## config.mk

```make
export PLATFORM = ihp-sg13g2
export DESIGN_NAME = dram_arbiter
export DESIGN_NICKNAME = d
export VERILOG_FILES = /design/src/rtl/dram_arbiter_pkg.sv /design/src/rtl/dram_refresh_timer.sv /design/src/rtl/dram_arbiter.sv
export SDC_FILE = /design/constraint.sdc
export NUM_CORES = 1
export LEC_CHECK = 0
export BUFFER_PORTS_ARGS = -buffer_cell sg13g2_buf_1
export CAP_MARGIN = 30
export CELL_PAD_IN_SITES_DETAIL_PLACEMENT = 0
export CELL_PAD_IN_SITES_GLOBAL_PLACEMENT = 1
export CORE_MARGIN = 22
export CORE_UTILIZATION = 45
export CTS_CLUSTER_DIAMETER = 50
export DETAILED_ROUTE_END_ITERATION = 16
export PLACE_DENSITY_LB_ADDON = 0.08
export SETUP_SLACK_MARGIN = 0.05
export SLEW_MARGIN = 10
export SYNTH_ARGS = -nofsm -noshare
export SYNTH_HDL_FRONTEND = slang
export SYNTH_SLANG_ARGS = --single-unit
```

## constraint.sdc

```tcl
create_clock -name clk -period 1.6 [get_ports clk]
set_clock_uncertainty 0.2 [all_clocks]
set_input_delay 0.16 -clock clk [delete_from_list [all_inputs] [get_ports clk]]
set_output_delay 0.16 -clock clk [all_outputs]
set_load 0.1 [all_outputs]
```

## src/rtl/dram_arbiter_pkg.sv

```systemverilog
// Shared owner encodings and arbiter state codes for the DRAM arbiter and sequencer.
package dram_arbiter_pkg;

    localparam logic [1:0] SEL_NONE = 2'b00;
    localparam logic [1:0] SEL_CPU  = 2'b01;
    localparam logic [1:0] SEL_DMA  = 2'b10;
    localparam logic [1:0] SEL_REF  = 2'b11;

    typedef logic [2:0] arb_state_t;

    localparam arb_state_t ST_IDLE     = 3'd0;
    localparam arb_state_t ST_CPU_CYC  = 3'd1;
    localparam arb_state_t ST_DMA_CYC  = 3'd2;
    localparam arb_state_t ST_REF_CYC  = 3'd3;
    localparam arb_state_t ST_CPU_HOLD = 3'd4;

endpackage

```

## src/rtl/dram_refresh_timer.sv

```systemverilog
// Free-running refresh interval timer with a saturating backlog of owed refreshes.
module dram_refresh_timer
    import dram_arbiter_pkg::*;
#(
    parameter int REFRESH_INTERVAL = 312,
    parameter int MAX_PENDING      = 4,
    parameter int PW               = $clog2(MAX_PENDING + 1)
) (
    input  logic          clk,
    input  logic          rst,
    input  logic          dec,
    output logic          tick,
    output logic [PW-1:0] ref_pending,
    output logic          ref_overrun
);

    localparam int TW = $clog2(REFRESH_INTERVAL);

    logic [TW-1:0] timer_q;

    assign tick = (timer_q == TW'(REFRESH_INTERVAL - 1));

    always_ff @(posedge clk or posedge rst) begin
        if (rst) begin
            timer_q <= '0;
        end else if (tick) begin
            timer_q <= '0;
        end else begin
            timer_q <= timer_q + TW'(1);
        end
    end

    // A tick and a completed refresh on the same edge cancel out.
    always_ff @(posedge clk or posedge rst) begin
        if (rst) begin
            ref_pending <= '0;
            ref_overrun <= 1'b0;
        end else begin
            case ({tick, dec})
                2'b10: begin
                    if (ref_pending == PW'(MAX_PENDING)) begin
                        ref_overrun <= 1'b1;
                    end else begin
                        ref_pending <= ref_pending + PW'(1);
                    end
                end
                2'b01: begin
                    if (ref_pending != '0) begin
                        ref_pending <= ref_pending - PW'(1);
                    end
                end
                default: begin
                end
            endcase
        end
    end

endmodule

```

## src/rtl/dram_arbiter.sv

```systemverilog
// Arbitrates the DRAM between the 68000, a DMA requester and refresh, issuing one-cycle START pulses.
module dram_arbiter
    import dram_arbiter_pkg::*;
#(
    parameter int REFRESH_INTERVAL = 312,
    parameter int MAX_PENDING      = 4,
    parameter int PW               = $clog2(MAX_PENDING + 1)
) (
    input  logic          clk,
    input  logic          rst,
    input  logic          cs,
    input  logic          as,
    input  logic          dma_req,
    input  logic          done,
    output logic          start,
    output logic [1:0]    sel,
    output logic          dma_ack,
    output logic [PW-1:0] ref_pending,
    output logic          ref_overrun
);

    arb_state_t state_q;
    logic       last_dma_q;
    logic       cpu_req;
    logic       ref_urgent;
    logic       ref_dec;
    logic       tick_unused;
    logic [1:0] grant_sel;

    assign cpu_req    = ~cs & ~as;
    assign ref_urgent = (ref_pending >= PW'(MAX_PENDING - 1));
    assign ref_dec    = (state_q == ST_REF_CYC) & done;

    dram_refresh_timer #(
        .REFRESH_INTERVAL (REFRESH_INTERVAL),
        .MAX_PENDING      (MAX_PENDING),
        .PW               (PW)
    ) u_refresh (
        .clk         (clk),
        .rst         (rst),
        .dec         (ref_dec),
        .tick        (tick_unused),
        .ref_pending (ref_pending),
        .ref_overrun (ref_overrun)
    );

    // Urgent refresh beats everyone; CPU/DMA contention alternates on last owner.
    always_comb begin
        grant_sel = SEL_NONE;
        if (ref_urgent) begin
            grant_sel = SEL_REF;
        end else if (cpu_req && (!dma_req || last_dma_q)) begin
            grant_sel = SEL_CPU;
        end else if (dma_req) begin
            grant_sel = SEL_DMA;
        end else if (ref_pending != '0) begin
            grant_sel = SEL_REF;
        end
    end

    always_ff @(posedge clk or posedge rst) begin
        if (rst) begin
            state_q    <= ST_IDLE;
            start      <= 1'b0;
            sel        <= SEL_NONE;
            dma_ack    <= 1'b0;
            last_dma_q <= 1'b1;
        end else begin
            start   <= 1'b0;
            dma_ack <= 1'b0;
            case (state_q)
                ST_IDLE: begin
                    if (grant_sel != SEL_NONE) begin
                        start <= 1'b1;
                        sel   <= grant_sel;
                        case (grant_sel)
                            SEL_CPU: begin
                                state_q    <= ST_CPU_CYC;
                                last_dma_q <= 1'b0;
                            end
                            SEL_DMA: begin
                                state_q    <= ST_DMA_CYC;
                                last_dma_q <= 1'b1;
                            end
                            default: state_q <= ST_REF_CYC;
                        endcase
                    end
                end
                ST_CPU_CYC: begin
                    if (done) begin
                        sel     <= SEL_NONE;
                        state_q <= as ? ST_IDLE : ST_CPU_HOLD;
                    end
                end
                // Park until the bus cycle ends so one AS yields one DRAM access.
                ST_CPU_HOLD: begin
                    if (as) begin
                        state_q <= ST_IDLE;
                    end
                end
                ST_DMA_CYC: begin
                    if (done) begin
                        sel     <= SEL_NONE;
                        dma_ack <= 1'b1;
                        state_q <= ST_IDLE;
                    end
                end
                ST_REF_CYC: begin
                    if (done) begin
                        sel     <= SEL_NONE;
                        state_q <= ST_IDLE;
                    end
                end
                default: begin
                    sel     <= SEL_NONE;
                    state_q <= ST_IDLE;
                end
            endcase
        end
    end

endmodule

```

==> flow_summary.toml, run 1 <==
[timing]
min_period_over_period = 0.901
period_needed_ps = 1440
fin_ws_ps = 159
slew_headroom = 0.828
drv_fanout = 0
rsz0062_at_grt = "no"
hold_viol_final = 0
setup_tns_ps = 0
worstMarginPinSlew_ps = 432
setup_viol = 0
fmax_mhz = 694
final-max-slew-violation-count = 0

[synthesis]
synth_cells = 111
syn_area_sq_um = 1910
synth_area_leaders = "dfrbpq_1 (54%), a21oi_1 (4.3%), o21ai_1 (3.8%)"
syn_nets = 117
synth.avg_cell_area_sq_um = 17.2
yosysTopAreaCellShare = 0.539
synth_cell_types = 26
yosysTopAreaCell = "dfrbpq_1"
yosysSeqAreaShare = 0.539
synth_seq_cells = 21
ys_warn_count = 1
synth_ff_type = "dfrbpq_1"

[grt]
grt_pass1_wl_um = 4820
metal3_usage = 0.0622
grt_util_metal2 = 0.0895
grt_usage = 0.0371
gr-total-overflow = 0
grt_util_metal4 = 0
top_usage_layer = "Metal2"
first_global_vias = 852
grt_start_max_net_pins = 9
antenna_found_initial = 0

[route]
drcViolationCount = 0
drtIter0Drc = 31
vias = 814
drtPass1Iterations = 4
dr_wl_metal4_um = 4
wl_metal3_um = 1390
post_drt_via_cell_ratio = 5.99
wirelength_metal2_um = 1520
postRouteAntennaNets = 0
drt_wl_total_um = 2910
wl_per_cell_um = 21.4

[final_layout]
drive_above_1_share = 0.0662
fillers = 244
final_common_cell = "dfrbpq_1"
diodes = 0
final_cell_mix = "dfrbpq_1 (21), buf_1 (17), inv_1 (12)"
fin_cells = 136
regArea_sq_um = 1030
fin_nets = 141
design_area_sq_um = 2100
multi_input_area_sq_um = 793
syn2layout_area_growth_pct = 9.89

[cts]
cts_buffer_depth = 2
htreeDepth = 2
cts.sinks = 21
clkLatencyLatePin_ps = 200
cts_resized = 0
ctsRootBufferMaster = "buf_2"
cts_buffers = 5
path_clk_slew_ps = 70
tritoncts = "done"

[critical_path]
start_kind = "input port"
worstPathArrival_ps = 1330
cp_max_fo = 6
slowest_stage = "dlygate4sd3_1"
worstSetupPathType = "in2reg"
cpPeakStageDelay_ps = 340
critical_path.cell_chain = "dlygate4sd3_1, buf_1, nand2_1, nor3_1, nor2_2, nor2_1, mux2_1"
endpoint_kind = "flip-flop"
crit_required_ps = 1480

[floorplanning]
die_area_sq_um = 11900
die_x_um = 109
chipHeight_um = 109
core_sq_um = 4160
pin_count = 14
std_cell_rows = 17
tapCellCount = 0
start_util = 0.458

[place]
gp_congestion = 0.491
place_ws_ps = 151
dp.cells = 124
place_area_sq_um = 1990
hpwl_um = 2120
portBuffers = 13

[pwr]
power.density_nw_per_um2 = 706
ir_worst_vdd_mv = 4.06
p_leak_nw = 137

[run_status]
status = "finished, final reports clean"

[worst_hold_path]
hold_class = "in2reg"

[job]
cap_viol_max_count = 0
registers in the layout, summed over array words and instances (netlist names):
register and cells:
u_refresh.ref_pending 3, u_refresh.timer_q 9, start 1, u_refresh.ref_overrun 1
last_dma_q 1, sel 2, dma_ack 1, state_q 3
final timing paths:
kind / end / startpoint / cells after the start / slack [ps]
min in group asynchronous: u_refresh.timer_q[0] / rst / 2 / 120
setup / recovery: u_refresh.ref_pending[0] / done / 7 / 160
hold / removal: last_dma_q / dma_req / 4 / 40
setup reg to reg: u_refresh.ref_pending[2] / u_refresh.timer_q[1] / 6 / 230
max in group asynchronous: u_refresh.timer_q[5] / rst / 3 / 790
hold reg to reg: u_refresh.timer_q[0] / u_refresh.timer_q[0] / 1 / 100
worst max-delay path: cells and delay by family:
kind / cells / cell delay (ps)
buffers and inverters: 2 / 440
muxes: 1 / 160
and+or+nand+nor: 4 / 560
report_power, final:
group / switching (mW) / total (mW) / internal [mW]
Sequential: 0.0404 / 0.866 / 0.825
Clock: 0.117 / 0.185 / 0.0682
Combinational: 0.313 / 0.430 / 0.117
kinds of logic after synthesis:
| group | count (synthesis) | share of synthesized area |
|---|---|---|
| compound gates | 19 | 0.0960 |
| simple gates | 51 | 0.254 |
| flops | 21 | 0.539 |
| mux | 2 | 0.0200 |
| buf+inv | 12 | 0.0456 |
| xor+xnor | 6 | 0.0456 |
synthesized netlist by cell type (4+ instances only):
library cell / number
a21oi_1: 9
nand3_1: 4
nand2_1: 7
inv_1: 9
nand2b_1: 5
o21ai_1: 8
xnor2_1: 4
nor2_1: 6
dfrbpq_1: 21
and2_1: 5
nor3_1: 7
metrics by stage:
step            util  hold slack (ps)  power [mW]
2_1_floorplan      -             18.1        1.23
3_3_place_gp   0.477             81.3        1.31
3_5_place_dp   0.477             86.4        1.31
4_1_cts        0.500             26.1        1.50
5_1_grt        0.504             40.5        1.55
6_report       0.504             41.2        1.48
repair_timing:
| item | CTS | global route |
|---|---|---|
| hold buffers | 2 | 0 |
| endpoints found under the setup margin | 0 | 4 |
| hold endpoints to repair | 2 | 0 |
| setup buffers | 0 | 2 |
cell type report:
class,instances,share of cell area
Timing Repair Buffer,20,0.0787
Multi-Input combinational cell,78,0.378
Clock inverter,3,0.00779
Clock buffer,5,0.0216
Sequential cell,21,0.490
Inverter,9,0.0234
layer usage:
metal,part of all wire,vias up
Metal5,0,-
Metal4,0.0014,0
Metal3,0.48,2
Metal2,0.52,365
Metal1,-,447
(Power assumes the default switching activity.)
==> run 2: changes to the inputs <==
CORE_UTILIZATION = 46   (was 45)
SYNTH_HIERARCHICAL = 1   (was unset)
==> flow_summary.toml, run 2 <==
[timing]
hold_viol_final = 0
setup_tns_ps = 0
drv_fanout = 0
setup_viol = 0
period_needed_ps = 1380
rsz0062_at_grt = "no"
slew_headroom = 0.831
worstMarginPinSlew_ps = 425
final-max-slew-violation-count = 0
fmax_mhz = 726
whs_ps = 69.3
min_period_over_period = 0.860

[floorplanning]
core_sq_um = 4290
die_x_um = 111
start_util = 0.482
tapCellCount = 0
chipHeight_um = 111
die_area_sq_um = 12300
pin_count = 14
std_cell_rows = 17

[pwr]
ir_worst_vdd_mv = 2.88
power.density_nw_per_um2 = 637
p_leak_nw = 133

[cts]
cts_resized = 0
cts_buffers = 5
clkLatencyLatePin_ps = 200
ctsRootBufferMaster = "buf_2"
cts_buffer_depth = 2
cts.sinks = 21
path_clk_slew_ps = 70
htreeDepth = 2
tritoncts = "done"

[worst_hold_path]
hold_class = "in2reg"
hold_depth = 4
min_to = "last_dma_q"
min_from = "dma_req"

[critical_path]
r2r-end = "u_refresh/ref_pending[2]"
worstPathArrival_ps = 1020
worstSetupPathType = "reg2out"
reg2reg_slack_ps = 240
endpoint_kind = "primary output"
crit_required_ps = 1240
cp_max_fo = 8
start_kind = "flip-flop"
worstRegToRegCells = 5
r2r-start = "u_refresh/timer_q[1]"

[synthesis]
synthMostInstantiatedCell = "dfrbpq_1"
yosysSeqAreaShare = 0.497
synth.avg_cell_area_sq_um = 16.4
synth_cell_types = 31
synth_cells = 126
yosys-top-cells-count = "dfrbpq_1 (21), nor2_1 (11), nand2_1 (10)"
synth_ff_type = "dfrbpq_1"
yosysTopAreaCell = "dfrbpq_1"
synth_seq_cells = 21
yosysTopAreaCellShare = 0.497
synth_area_leaders = "dfrbpq_1 (50%), nand3_1 (3.9%), o21ai_1 (3.9%)"
ys_warn_count = 4
syn_nets = 132
syn_area_sq_um = 2070

[grt]
gr-total-overflow = 0
grt_pass1_wl_um = 5560
first_global_vias = 1003
grt_start_max_net_pins = 9
antenna_found_initial = 0
grt_usage = 0.0415

[route]
vias = 906
drtPass1Iterations = 4
post_drt_via_cell_ratio = 5.88
dr_wl_metal4_um = 27
drcViolationCount = 0
drtIter0Drc = 47
wl_metal3_um = 1510
drt_wl_total_um = 3150
wl_per_cell_um = 20.5
wirelength_metal2_um = 1620
postRouteAntennaNets = 0

[final_layout]
diodes = 0
final_cell_mix = "dfrbpq_1 (21), buf_1 (20), nor2_1 (11)"
fin_nets = 159
regArea_sq_um = 1030
utilization = 0.535
final_common_cell = "dfrbpq_1"
design_area_sq_um = 2290
top_regs = "u_refresh/timer_q x9, state_q x3, u_refresh/ref_pending x3"
fillers = 253
multi_input_area_sq_um = 953
drive_above_1_share = 0.0714
largest_reg_flops = 9
syn2layout_area_growth_pct = 10.9
top_register = "u_refresh/timer_q"

[place]
gp_congestion = 0.506
place_area_sq_um = 2180
portBuffers = 13
hpwl_um = 2440

[job]
cap_viol_max_count = 0

[run_status]
status = "finished, final reports clean"
-- run 2: changes by cell type after synthesis, moves of 3 or more --
cell     before  now
nor2_1        6   11
nand3_1       4    9
a21oi_1       9    5
nor3_1        7    4
nor2b_1       1    5
a21o_1        0    5
nand2_1       7   10
-- run 2: cell type report --
class	count	area share
timing repair buffer	23	0.0847
sequential	21	0.449
multi-input combinational	94	0.415
inverter	8	0.0245
clock inverter	3	0.00712
clock buffer	5	0.0198
-- run 2: logic make-up after synthesis --
logic type	after synthesis	synth area share
AO/OA/AOI/OAI	22	0.113
flip-flops	21	0.497
XOR/XNOR	4	0.0281
multiplexers	3	0.0263
buffers and inverters	11	0.0421
AND/OR/NAND/NOR	65	0.293
-- run 2: through the flow --
step / std cells / setup slack, ps / total power, mW
2_1_floorplan: 126 / 246 / 1.21
5_1_grt: 154 / 134 / 1.54
3_5_place_dp: 143 / 263 / 1.29
4_1_cts: 154 / 212 / 1.47
3_3_place_gp: 143 / 309 / 1.29
6_report: 154 / 223 / 1.46
-- run 2: where the power goes --
| part | internal (mW) | switching, mW |
|---|---|---|
| combinational | 0.115 | 0.294 |
| sequential | 0.820 | 0.0499 |
| clock | 0.0681 | 0.114 |
-- run 2: what timing repair did --
action	in CTS	in global routing
setup buffers	0	0
hold endpoints to repair	3	0
hold buffers	3	0
-- run 2: worst max-delay path by stage --
| stage | from | endpoint | slack, ps |
|---|---|---|---|
| floorplan | u_refresh/ref_pending[1] | sel[1] | 250 |
| global placement | u_refresh/timer_q[0] | u_refresh/ref_pending[2] | 310 |
| detailed placement | u_refresh/timer_q[0] | u_refresh/ref_pending[2] | 260 |
| CTS | u_refresh/ref_pending[0] | ref_pending[0] | 210 |
| global route | u_refresh/ref_pending[0] | ref_pending[0] | 130 |
| finish | u_refresh/ref_pending[0] | ref_pending[0] | 220 |
-- run 2: layer usage --
layer   up-vias  track usage  part of all wire
Metal5        -            0                 0
Metal4        0            0            0.0086
Metal3        6       0.0720              0.48
Metal2      391       0.0968              0.51
Metal1      509            -                 -
-- run 2: worst max-delay path, stage by stage (launching register included) --
cell	delay, ps
dfrbpq_1	280
buf_1	160
buf_1	370
==> run 3: changes to the inputs <==
RECOVER_POWER = 100   (was unset)
SETUP_SLACK_MARGIN = 0.5   (was 0.05)
==> flow_summary.toml, run 3 (synthesized netlist as in run 2, its figures left out) <==
[route]
dr_wl_metal4_um = 67
wl_per_cell_um = 21.0
highest_layer = "Metal4"
drtPass1Iterations = 4
wl_metal3_um = 1690
drtIter0Drc = 51
drcViolationCount = 0
postRouteAntennaNets = 0
drt_wl_total_um = 3880
post_drt_via_cell_ratio = 5.92
wirelength_metal2_um = 2120
vias = 1095

[critical_path]
crit_required_ps = 1480
reg2reg_slack_ps = 300
worstSetupPathType = "reg2reg"
crit_path_end = "u_refresh/ref_pending[0]"
crit_path_start = "u_refresh/timer_q[7]"
start_kind = "flip-flop"
r2r-start = "u_refresh/timer_q[7]"
crit_cells = 6
worstPathArrival_ps = 1180
critPathBufInv = 2
cpPeakStageDelay_ps = 280
slowest_stage = "or4_2"
cp_top_family = "simple AND/OR/NAND/NOR gates"
worstRegToRegCells = 6
critical_path.cell_chain = "or2_1, or4_2, inv_1, buf_1, or3_2, nand4_1"
r2r-end = "u_refresh/ref_pending[0]"
cp_max_fo = 6
endpoint_kind = "flip-flop"

[final_layout]
regArea_sq_um = 1050
final_cell_mix = "buf_1 (46), nor2_1 (11), inv_1 (11), dfrbpq_1 (11)"
top_register = "u_refresh/timer_q"
utilization = 0.599
fin_nets = 190
diodes = 0
largest_reg_flops = 9
drive_above_1_share = 0.151
final_common_cell = "buf_1"
syn2layout_area_growth_pct = 24.1
fillers = 241
design_area_sq_um = 2570
fin_cells = 185
multi_input_area_sq_um = 958
top_regs = "u_refresh/timer_q x9, state_q x3, u_refresh/ref_pending x3"

[job]
cap_viol_max_count = 0

[grt]
grt_pass1_wl_um = 6160
grt_start_max_net_pins = 9
grt_usage = 0.0451
first_global_vias = 1054
antenna_found_initial = 0
gr-total-overflow = 0

[pwr]
switchingPower_mw = 0.471
power.share.clock = 0.122
power.density_nw_per_um2 = 587
p_int_mw = 1.04
ir_worst_vdd_mv = 5.23
totalPowerFinal_mw = 1.51
p_sw_frac = 0.312
p_leak_nw = 119
combinationalPowerShare = 0.298
p_seq_frac = 0.580

[timing]
whs_ps = 22.5
hold_viol_final = 0
min_period_over_period = 0.809
final-max-slew-violation-count = 0
period_needed_ps = 1300
fmax_mhz = 772
slew_headroom = 0.831
fin_ws_ps = 305
setup_viol = 0
worstMarginPinSlew_ps = 423
drv_fanout = 0
rsz0062_at_grt = "yes"
setup_tns_ps = 0

[place]
place_ws_ps = 319
place_area_sq_um = 2200
dp.cells = 143
portBuffers = 13
hpwl_um = 2450
gp_congestion = 0.507

[cts]
cts_buffers = 5
cts.sinks = 21
ctsRootBufferMaster = "buf_2"
tritoncts = "done"
path_clk_slew_ps = 70
cts_buffer_depth = 2
clkLatencyLatePin_ps = 200
htreeDepth = 2

[floorplanning]
core_sq_um = 4290
pin_count = 14
die_x_um = 111
start_util = 0.482
tapCellCount = 0
std_cell_rows = 17
chipHeight_um = 111
die_area_sq_um = 12300

[worst_hold_path]
hold_depth = 3
hold_class = "in2reg"

[run_status]
status = "finished, final reports clean"
-- run 3: final cells by class --
class | instances | area share
clock buffer | 5 | 0.0177
timing repair buffer | 54 | 0.178
multi-input combinational | 94 | 0.373
sequential | 21 | 0.408
inverter | 8 | 0.0170
clock inverter | 3 | 0.00636
-- run 3: worst register-to-register path, stage by stage, from the launching register on --
cell      delay, ps
dfrbpq_1        210
or2_1           120
or4_2           280
inv_1           110
buf_1            90
or3_2            90
nand4_1          80
-- run 3: power groups by stage --
stage               Combinational, mW  Sequential (mW)  Clock, mW
floorplan                       0.168             1.05          0
global placement                0.410            0.887          0
detailed placement              0.411            0.887          0
CTS                             0.424            0.877      0.191
global route                    0.486            0.880      0.211
finish                          0.449            0.874      0.184
-- run 3: per-layer routing --
metal	global-route usage	vias up
Metal1	-	577
Metal3	0.0667	18
Metal4	0	0
Metal2	0.120	500
Metal5	0	-
-- run 3: worst min-delay path by stage --
stage / start / to / slack (ps)
3_3_place_gp: u_refresh/timer_q[0] / u_refresh/timer_q[0] / 70
3_5_place_dp: u_refresh/timer_q[0] / u_refresh/timer_q[0] / 70
6_report: done / state_q[1] / 20
5_1_grt: done / state_q[1] / 30
2_1_floorplan: as / state_q[2] / 20
4_1_cts: done / state_q[1] / 10
-- run 3: repair_timing --
item / 4_1_cts / 5_1_grt
hold buffers: 3 / 0
setup buffers: 18 / 13
resized for setup: 18 / 13
endpoints found under the setup margin: 15 / 16
endpoints found under the hold margin: 3 / 0
pin swaps: 10 / 10
